**config.mk**
```make
export PLATFORM = asap7
export DESIGN_NAME = audio_sequencer
export DESIGN_NICKNAME = d
export VERILOG_FILES = /design/src/rtl/audio_sequencer.sv
export SDC_FILE = /design/constraint.sdc
export NUM_CORES = 1
export LEC_CHECK = 0
export ABC_AREA = 1
export BUFFER_PORTS_ARGS = -buffer_cell BUFx2_ASAP7_75t_R
export CORE_MARGIN = 1
export CORE_UTILIZATION = 40
export CORNER = BC
export DETAILED_ROUTE_END_ITERATION = 10
export HOLD_SLACK_MARGIN = 6.0
export PLACE_DENSITY = 0.62
export SETUP_SLACK_MARGIN = 5.0
export SYNTH_ARGS = -nofsm -noshare
export SYNTH_HDL_FRONTEND = slang
export SYNTH_SLANG_ARGS = --single-unit
```
**constraint.sdc**
```tcl
# times in ps, capacitances in fF
create_clock -name CLK -period 726 [get_ports CLK]
set_clock_uncertainty 20 [all_clocks]
set_input_delay 145.2 -clock CLK [delete_from_list [all_inputs] [get_ports CLK]]
set_output_delay 145.2 -clock CLK [all_outputs]
set_load 1 [all_outputs]
```
**src/rtl/audio_sequencer.sv**
```systemverilog
// rtl/audio_sequencer.sv - 16-step audio control-word sequencer driving AudioControlRegister
// Plays (word, duration) steps at a prescaled tick rate with optional loop, mute gap and stop.
module audio_sequencer #(
  parameter int CLK_FREQ_HZ = 100_000_000,
  parameter int TICK_HZ     = 1000,
  parameter int GAP_TICKS   = 0
) (
  input  logic        CLK,
  input  logic        Reset,
  input  logic        wr_en,
  input  logic [4:0]  wr_addr,
  input  logic [15:0] wr_data,
  output logic [3:0]  AudioControlRegister,
  output logic        Playing,
  output logic [3:0]  StepIndex,
  output logic        Done
);

  localparam int DIV = CLK_FREQ_HZ / TICK_HZ;
  localparam int PW  = $clog2(DIV);
  localparam int GW  = (GAP_TICKS > 0) ? $clog2(GAP_TICKS + 1) : 1;

  localparam logic [1:0] ST_IDLE = 2'd0;
  localparam logic [1:0] ST_LOAD = 2'd1;
  localparam logic [1:0] ST_PLAY = 2'd2;
  localparam logic [1:0] ST_GAP  = 2'd3;

  logic [15:0]   mem_q [16];
  logic [1:0]    state_q, state_d;
  logic [3:0]    step_q, step_d;
  logic [3:0]    out_q, out_d;
  logic          done_q, done_d;
  logic          playing_q, playing_d;
  logic          loop_q, loop_d;
  logic [3:0]    last_q, last_d;
  logic [PW-1:0] presc_q, presc_d;
  logic [11:0]   cnt_q, cnt_d;
  logic [GW-1:0] gap_q, gap_d;

  logic        ctrl_wr, cmd_stop, cmd_start, tick, adv, fin;
  logic [15:0] entry;

  // Program memory is deliberately left unreset; entries are consumed only at LOAD.
  always_ff @(posedge CLK) begin
    if (wr_en && !wr_addr[4]) begin
      mem_q[wr_addr[3:0]] <= wr_data;
    end
  end

  assign entry     = mem_q[step_q];
  assign ctrl_wr   = wr_en && (wr_addr == 5'd16);
  assign cmd_stop  = ctrl_wr && wr_data[1];
  assign cmd_start = ctrl_wr && wr_data[0] && !wr_data[1];
  assign tick      = (presc_q == PW'(DIV - 1));

  always_comb begin
    state_d = state_q;
    step_d  = step_q;
    out_d   = out_q;
    done_d  = 1'b0;
    loop_d  = loop_q;
    last_d  = last_q;
    cnt_d   = cnt_q;
    gap_d   = gap_q;
    adv     = 1'b0;
    fin     = 1'b0;
    presc_d = '0;
    if (state_q == ST_PLAY || state_q == ST_GAP) begin
      presc_d = tick ? '0 : presc_q + PW'(1);
    end

    case (state_q)
      ST_LOAD: begin
        if (entry[11:0] == 12'd0) begin
          fin = 1'b1;
        end else begin
          out_d   = entry[15:12];
          cnt_d   = entry[11:0];
          state_d = ST_PLAY;
        end
      end
      ST_PLAY: begin
        if (tick) begin
          cnt_d = cnt_q - 12'd1;
          if (cnt_q == 12'd1) begin
            if (GAP_TICKS > 0) begin
              out_d   = 4'd0;
              gap_d   = GW'(GAP_TICKS);
              state_d = ST_GAP;
            end else begin
              adv = 1'b1;
            end
          end
        end
      end
      ST_GAP: begin
        if (tick) begin
          gap_d = gap_q - GW'(1);
          if (gap_q == GW'(1)) begin
            adv = 1'b1;
          end
        end
      end
      default: ;
    endcase

    if (adv) begin
      if (step_q != last_q) begin
        step_d  = step_q + 4'd1;
        state_d = ST_LOAD;
      end else if (loop_q) begin
        step_d  = 4'd0;
        state_d = ST_LOAD;
      end else begin
        fin = 1'b1;
      end
    end

    if (fin) begin
      done_d  = 1'b1;
      out_d   = 4'd0;
      state_d = ST_IDLE;
    end

    // Commands override whatever the sequencer was doing this cycle; stop beats start.
    if (cmd_stop) begin
      state_d = ST_IDLE;
      out_d   = 4'd0;
      done_d  = 1'b0;
      presc_d = '0;
    end else if (cmd_start) begin
      state_d = ST_LOAD;
      step_d  = 4'd0;
      done_d  = 1'b0;
      presc_d = '0;
    end

    if (ctrl_wr) begin
      loop_d = wr_data[2];
      last_d = wr_data[7:4];
    end

    playing_d = (state_d != ST_IDLE);
  end

  always_ff @(posedge CLK or posedge Reset) begin
    if (Reset) begin
      state_q   <= ST_IDLE;
      step_q    <= 4'd0;
      out_q     <= 4'd0;
      done_q    <= 1'b0;
      playing_q <= 1'b0;
      loop_q    <= 1'b0;
      last_q    <= 4'd15;
      presc_q   <= '0;
      cnt_q     <= 12'd0;
      gap_q     <= '0;
    end else begin
      state_q   <= state_d;
      step_q    <= step_d;
      out_q     <= out_d;
      done_q    <= done_d;
      playing_q <= playing_d;
      loop_q    <= loop_d;
      last_q    <= last_d;
      presc_q   <= presc_d;
      cnt_q     <= cnt_d;
      gap_q     <= gap_d;
    end
  end

  assign AudioControlRegister = out_q;
  assign Playing              = playing_q;
  assign StepIndex            = step_q;
  assign Done                 = done_q;

endmodule

```
### Word level (Yosys, flattened, before mapping)

Memory sizes are Yosys's and may differ from the RTL's.
Index checks and enable logic that the tools add are counted.

| cells by class | value |
|---|---|
| eq/ne operators | 10 |
| add/sub/neg operators | 4 |
| multiplexer cells | 39 |
| reduce and logical (&&, ||, !) cells | 15 |

Operator list:

| operator | count |
|---|---|
| 17-bit 2-to-1 mux | 4 |
| 4-bit 2-to-1 mux | 9 |
| 12-bit 2-to-1 mux | 2 |
| 12-bit case mux with 2 select lines | 1 |
| 17-bit by 1-bit adder with 17-bit output, second input constant | 1 |
| 17-bit equality test, second input constant | 1 |
| 2-bit 2-to-1 mux | 8 |
| 1-bit 2-to-1 mux | 14 |
| 12-bit by 1-bit equality test with 1-bit output, second input constant | 1 |
| 12-bit logical NOT | 1 |
| 12-bit by 1-bit subtractor with 12-bit output, second input constant | 1 |
| 5-bit equality test, second input constant | 1 |
| 1-bit logical AND | 5 |
| 4-bit by 1-bit adder with 4-bit output, second input constant | 1 |
| 2-bit equality test, second input constant | 2 |
| 2-bit != test, second input constant | 2 |
| 4-bit != test | 1 |
| 2-bit AND reduction | 2 |
| 2-bit nonzero test | 2 |
| 3-bit != test, second input constant | 1 |
| 3-bit AND reduction | 1 |
| 3-bit nonzero test | 1 |
| 2-bit by 1-bit equality test with 1-bit output, second input constant | 1 |
| 1-bit logical NOT | 2 |
| other kinds (3) | 3 |

| storage, ports and cells | value |
|---|---|
| bits in writable memories | 256 |
| memories | 1 |
| input bits | 24 |
| output and inout bits | 10 |
| word-level logic and storage cells | 79 |
| register bits after elaboration | 47 |

Memory list:

| memory | words | bits a word | read ports | clocked after Yosys merged registers in | wr ports | line | source |
|---|---|---|---|---|---|---|---|
| mem_q | 16 | 16 | 1 | 0 | 1 | 28 | `logic [15:0] mem_q [16];` |

### Depth between registers and ports, before layout

Gate-level depths: netlist of the first run.
An unclocked memory read counts as a cell.

| logic depth | value |
|---|---|
| depth in word-level cells | 11 |
| mapped depth | 17 |
| mapped depth without buffers | 14 |

### Worst setup path after synthesis of the first run

Ideal clock, no wire load.

| timing path | value |
|---|---|
| path kind | register to output |
| from | reg step_q[0], in the netlist StepIndex[0] |
| to | out StepIndex[0] |
| buffers on the path | 5 |
| slack | 388.7 ps |
| arrival | 172.1 ps |
| stages on the path, launching flop included | 7 |
| data required time | 560.8 ps |
| cell sequence | DFFASRHQNx1 > INVx2 > BUFx3 > BUFx6f > BUFx3 > BUFx3 > BUFx3 |

RTL lines:

| what | line | source |
|---|---|---|
| from (decl) | 30 | `logic [3:0] step_q, step_d;` |
| from (signal assigned) | 160 | `step_q <= step_d;` |
| to (decl) | 15 | `output logic [3:0] StepIndex,` |

No word-level cell between the ends.

### Final worst setup path of the first run

| timing path | value |
|---|---|
| from | reg step_q[0], in the netlist StepIndex[0] |
| to | reg cnt_q[8] |

| between the ends | value |
|---|---|
| word-level cells in the longest chain between the ends | 4 |
| elaborated cells between the ends (all ways) | 6 |
| those cells by class | eq/ne (1); mux (2); reduce/logical (2); memory (1) |

RTL lines:

| what | line | source |
|---|---|---|
| memory 16 x 16 bit (*) | -- |  |
| 12-bit logical NOT | 74 | `if (entry[11:0] == 12'd0) begin` |
| 2-bit != test (no source line) | -- |  |
| 3-bit AND reduction (no source line) | -- |  |
| to (signal assigned) | 167 | `cnt_q <= cnt_d;` |
| to (decl) | 37 | `logic [11:0] cnt_q, cnt_d;` |

Every way passes the cells marked *; elsewhere a longest branch is shown, timed or not. The select of a mux whose other input is x is not followed.
A chain may end at the register's enable or synchronous reset.

==> results of run 1 <==
[per-layer routing]
metal | global-route usage (%) | vias up | part of all wire, %
M7 | 0 | - | 0
M6 | 0 | 0 | 0.038
M5 | 1.11 | 2 | 1.2
M4 | 1.53 | 62 | 7.7
M3 | 18.2 | 706 | 48
M2 | 23.1 | 9248 | 43
M1 | - | 6124 | -
[synth_stat cells (all sizes together)]
| master | number |
|---|---|
| DFFASRHQN | 47 |
| OR4 | 5 |
| OAI22 | 6 |
| AND4 | 4 |
| AO21 | 202 |
| AND5 | 2 |
| BUF | 135 |
| NAND2 | 329 |
| XOR2 | 3 |
| AO32 | 5 |
| XNOR2 | 5 |
| AOI21 | 128 |
| NOR3 | 7 |
| DFFHQN | 256 |
| OAI21 | 106 |
| NAND3 | 3 |
| AND3 | 30 |
| OR2 | 1 |
| NOR2 | 195 |
| OA21 | 217 |
| OR5 | 1 |
| INV | 193 |
| TIEHI | 1 |
| AOI22 | 1 |
| OA22 | 1 |
| AND2 | 36 |
[worst paths after layout]
kind                                        start               endpoint  cells past startpoint
max                        StepIndex[0]$_DFF_PP0_   cnt_q[8]$_DFFE_PP0P_                     16
min                         cnt_q[11]$_DFFE_PP0P_  cnt_q[11]$_DFFE_PP0P_                      1
max reg2reg                StepIndex[0]$_DFF_PP0_   cnt_q[8]$_DFFE_PP0P_                     16
min reg2reg                 cnt_q[11]$_DFFE_PP0P_  cnt_q[11]$_DFFE_PP0P_                      1
max in group asynchronous                   Reset  last_q[1]$_DFFE_PP1P_                      3
min in group asynchronous                   Reset  presc_q[12]$_DFF_PP0_                      3
[sequential cells by signal, indices dropped and copies added (netlist names)]
register	count
loop_q	1
StepIndex	4
Done	1
Playing	1
presc_q	17
state_q	2
AudioControlRegister	4
cnt_q	12
mem_q	256
gap_q	1
last_q	4
[cell type report]
cell class / instances / area (µm²)
fillers: 2880 / 338
clock buffers: 27 / 6.97
inverters: 193 / 8.54
tie cells: 47 / 2.06
multi-input cells: 1287 / 125
repair buffers: 60 / 5.12
flip-flops and latches: 303 / 92.5
well taps: 178 / 5.19
clock inverters: 5 / 0.452
[kinds of logic (layout without fill, tap and decap cells)]
logic type | after synthesis | count (layout) | synth area share (%)
and+or+nand+nor | 613 | 613 | 23.1
DFF | 303 | 303 | 39.0
xor gates and xnor gates | 8 | 8 | 0.542
other | 1 | 47 | 0.0185
AOI/OAI and AO/OA | 666 | 666 | 29.1
buffers and inverters | 328 | 285 | 8.25
[critical path, delay by kind of cell (launching register included)]
family | cells | cell delay [ps]
simple gates | 7 | 111
flops | 1 | 44
compound gates | 4 | 88
buf+inv | 5 | 180
[power by group through the flow]
stage	Sequential (µW)	Combinational [µW]	Clock, µW
floorplan	872	519	0
global placement	880	563	0
detailed placement	880	567	0
CTS	862	569	512
global route	866	598	529
finish	860	571	507
[per-stage QoR]
step,util [%],setup slack [ps],power (µW)
2_1_floorplan,-,389,1390
3_3_place_gp,40.8,238,1440
3_5_place_dp,40.8,236,1450
4_1_cts,42.1,227,1940
5_1_grt,42.1,194,1990
6_report,42.1,199,1940
[layout by cell type, fill, tap and decap left out, drive strengths merged, types with 4 or more instances in the layout]
master	count
XNOR2	5
AO32	5
OA21	217
OAI22	6
NOR3	7
OAI21	106
INV	198
OR4	5
AND4	4
NOR2	195
TIEHI	47
AOI21	128
AND3	30
DFFHQN	256
NAND2	329
AND2	36
DFFASRHQN	47
AO21	202
BUF	87
==> flow_summary_export.csv, run 1 <==
group,metric,value,unit
run_status,outcome,"finished clean",
power_and_ir_drop,ir_drop,2.33,mV
sta,fmax,1900,MHz
routing,vias_per_cell,7.69,
power_and_ir_drop,power.leakage,0.145,µW
worst_setup_path,startpoint_type,"flop",
synth,synth_top_area_share,31.5,%
clock_network,cts_tree,"built",
sta,relSlewSlack,17.3,%
grt,grt_pass1_vias,14235,
placed_design,place_congestion,0.560,
sta,min_period_over_period,72.6,%
synth,netlist-cell-type-count,33,
finish,drive_gt1_share,18.8,%
die,core_area,584,µm²
die,row_count,89,
clock_network,cts_max_path_buffers,3,
routing,drtPass1Iterations,6,
grt,grt_usage,9.05,%
worst_setup_path,crit_top_cell,"NAND2x1",
power_and_ir_drop,intPower,1320,µW
sta,setup_tns,0,ps
finish,final_cell_area,246,µm²
clock_network,clk_pin_slew,19,ps
sta,hold_ws,18.7,ps
clock_network,worstSkewPairLatency,70,ps
power_and_ir_drop,combPwrFrac,29.5,%
synth,syn_inst,1919,
synth,yosys.area.top_type,"DFFHQNx1",
clock_network,post-cts-setup-buffer-count,0,
finish,syn2layout_area_growth,3.69,%
worst_setup_path,critPathCaptureType,"flop",
worst_setup_path,cp.arrival,564,ps
sta,report.final.slew_viol_count,0,
power_and_ir_drop,power_density,7890,mW/mm²
worst_setup_path,critPathMaxFanout,72,
clock_network,clock_sinks,303,
finish,layout.cells.non_filler,2100,
die,die_h,26.3,µm
routing,dr_total_vias,16142,
worst_setup_path,cp_slowest_cell,"INVx3",
placed_design,place_area,238,µm²
synth,synth_area,237,µm²
power_and_ir_drop,pwr-share-clk,26.1,%
routing,ant_nets,0,
sta,hold_viol,0,
sta,min_period,527,ps
synth,synth_area_leaders,"DFFHQNx1, NAND2x1, OA21x2",
finish,diodes,0,
routing,dr_wl_m3,2510,µm
sta,rsz0062_at_grt,"false",
worst_setup_path,cp_cell_sequence,"BUFx6f, INVx3, BUFx6f, NAND2x1, AOI21x1, INVx1, AOI21x1, NAND2x1, NAND2x1, NOR2x1, NAND2x1, NOR2x1, AOI21x1, INVx2, NAND2x2, OAI21x1",
worst_setup_path,reg2reg_slack,199,ps
die,initial_core_util,40.6,%
worst_hold_path,hp-class,"reg2reg",
die,boundaryPins,34,
placed_design,dp_cells,2068,
grt,grt_max_degree,77,
synth,syn_area_per_cell,0.123,µm²
clock_network,numCtsBuffers,18,
routing,m2Wirelength,2280,µm
clock_network,cts_resized,0,
power_and_ir_drop,swShare,31.6,%
finish,final_nets,1934,
placed_design,dp_hpwl,3220,µm
clock_network,h-tree-depth,1,
synth,ys_ff_latch,303,
sta,worst_pin_slew,265,ps
flow_run,maxCapViolCount,0,
placed_design,port_buffers,33,
synth,synth-seq-area-share,39.0,%
clock_network,cts-root-buf,"BUFx8",
grt,grt.overflow.total,0,
routing,drc,0,
synth,ys_warn_count,1,
grt,grt_pass1_wl,8030,µm
die,die_x,26.3,µm
sta,setup_violations,0,
routing,dr_wl_m4,402,µm
routing,drt_wl_total,5250,µm
clock_network,postCtsHoldBufs,0,
worst_setup_path,max_stage_delay,73,ps
power_and_ir_drop,seq_power_share,44.4,%
routing,wl_per_cell,2.50,µm
die,die_area,693,µm²
worst_setup_path,crit_type,"reg2reg",
worst_setup_path,required,763,ps
routing,drt-initial-drc-count,341,
power_and_ir_drop,p_switching,613,µW
Power figures use the tool's default switching activity.
==> run 2, diff against run 1 <==
clock period = 512 ps   (was 726 ps; I/O delays follow)
==> flow_summary_export.csv, run 2 (synthesized netlist as in run 1, its figures left out) <==
group,metric,value,unit
clock_network,numCtsBuffers,18,
sta,fmax,2480,MHz
routing,top_layer_used,"M5",
run_status,outcome,"finished clean",
die,boundaryPins,34,
flow_run,maxCapViolCount,0,
sta,setup_ws,109,ps
finish,layout_common_cells,"NAND2x1, DFFHQNx1, OA21x2",
finish,largest_reg_flops,256,
sta,setup_violations,0,
die,die_x,26.3,µm
finish,syn2layout_area_growth,4.13,%
sta,rsz0062_at_grt,"false",
sta,report.final.slew_viol_count,0,
routing,drt-initial-drc-count,351,
placed_design,dp_hpwl,3340,µm
worst_setup_path,critPathCaptureType,"flop",
grt,grt_max_degree,51,
placed_design,post-place-ws,121,ps
worst_setup_path,rr_worst_depth,13,
routing,dr_wl_m4,429,µm
worst_hold_path,min-delay-start,"cnt_q[11]$_DFFE_PP0P_",
die,row_count,89,
placed_design,port_buffers,33,
worst_setup_path,crit_type,"reg2reg",
worst_setup_path,critPathMaxFanout,33,
clock_network,postCtsHoldBufs,0,
die,core_area,584,µm²
finish,final_nets,1939,
sta,hold_viol,0,
clock_network,clk_pin_slew,16,ps
sta,min_period,403,ps
clock_network,cts_max_path_buffers,3,
worst_hold_path,hp-class,"reg2reg",
routing,vias_per_cell,7.62,
worst_setup_path,critPathLaunch,"StepIndex[1]$_DFF_PP0_",
routing,wl_per_cell,2.46,µm
finish,diodes,0,
finish,drive_gt1_share,19.0,%
grt,grt_usage,8.82,%
die,initial_core_util,40.6,%
routing,m2Wirelength,2260,µm
grt,grt.overflow.total,0,
worst_setup_path,cp.arrival,435,ps
sta,min_period_over_period,78.7,%
clock_network,worstSkewPairLatency,69,ps
routing,ant_nets,0,
clock_network,cts_resized,0,
power_and_ir_drop,power_density,11300,mW/mm²
worst_setup_path,startpoint_type,"flop",
placed_design,place_congestion,0.572,
routing,drtPass1Iterations,3,
worst_hold_path,holdPathStages,1,
routing,drt_wl_total,5170,µm
finish,layout.cells.most_common,"NAND2x1",
sta,setup_tns,0,ps
routing,drc,0,
routing,dr_wl_m3,2410,µm
sta,worst_pin_slew,266,ps
grt,grt_pass1_vias,14001,
worst_setup_path,required,544,ps
clock_network,h-tree-depth,1,
sta,relSlewSlack,16.9,%
power_and_ir_drop,ir_drop,3.98,mV
clock_network,cts-root-buf,"BUFx8",
die,die_h,26.3,µm
clock_network,cts_tree,"built",
grt,grt_pass1_wl,7850,µm
clock_network,post-cts-setup-buffer-count,0,
die,die_area,693,µm²
worst_setup_path,reg2reg_from,"StepIndex[1]$_DFF_PP0_",
clock_network,clock_sinks,303,
power_and_ir_drop,power.leakage,0.146,µW
routing,dr_total_vias,16034,
run 2: cell types whose count changed in the layout (fill, tap and decap cells not counted), sizes merged:
| cell | previous run | this run |
|---|---|---|
| BUF | 87 | 93 |
| INV | 198 | 196 |
run 2: power by group:
part | switching, µW | internal (µW) | total, µW
combinational | 421 | 385 | 807
sequential | 115 | 1110 | 1220
clock | 334 | 434 | 767
run 2: per-stage QoR:
| step | hold slack [ps] | power, µW | area [µm²] | cells | util, % |
|---|---|---|---|---|---|
| 2_1_floorplan | 16.8 | 1970 | 239 | 1965 | - |
| 5_1_grt | 20.3 | 2870 | 247 | 2104 | 42.2 |
| 6_report | 19.3 | 2800 | 247 | 2104 | 42.2 |
| 3_5_place_dp | 18.4 | 2050 | 239 | 2073 | 40.8 |
| 4_1_cts | 18.6 | 2800 | 247 | 2104 | 42.2 |
| 3_3_place_gp | 18.1 | 2050 | 239 | 2073 | 40.8 |
run 2: worst paths after layout:
kind | to | slack (ps)
min in group asynchronous | cnt_q[8]$_DFFE_PP0P_ | 47
max in group asynchronous | AudioControlRegister[0]$_DFFE_PP0P_ | 340
worst min-delay path | cnt_q[11]$_DFFE_PP0P_ | 19
worst max register to register | state_q[1]$_DFF_PP0_ | 109
worst max-delay path | state_q[1]$_DFF_PP0_ | 109
worst min register to register | cnt_q[11]$_DFFE_PP0P_ | 19
run 2: area by class of cell:
| cell class | instances | area, µm² |
|---|---|---|
| well taps | 178 | 5.19 |
| flip-flops and latches | 303 | 92.5 |
| inverters | 193 | 8.54 |
| multi-input cells | 1287 | 125 |
| repair buffers | 65 | 5.50 |
| fillers | 2882 | 337 |
| tie cells | 47 | 2.06 |
| clock buffers | 28 | 7.81 |
| clock inverters | 3 | 0.262 |
run 2: layer usage:
metal	GRT usage, %	up-vias
M2	22.9	9094
M3	17.2	756
M7	0	-
M5	1.15	0
M1	-	6133
M4	1.62	51
M6	0	0
run 2: worst max-delay path: stages (launching register included):
cell and delay (ps):
DFFASRHQNx1 68, INVx3 46, BUFx6f 39, AO21x1 22
OAI21x1 10, NOR2x1 17, NOR2x1 11, NOR2x1 15
NAND2x1 16, NOR2x1 18, AOI21x1 29, BUFx3 31
OAI21x1 13, INVx1 8
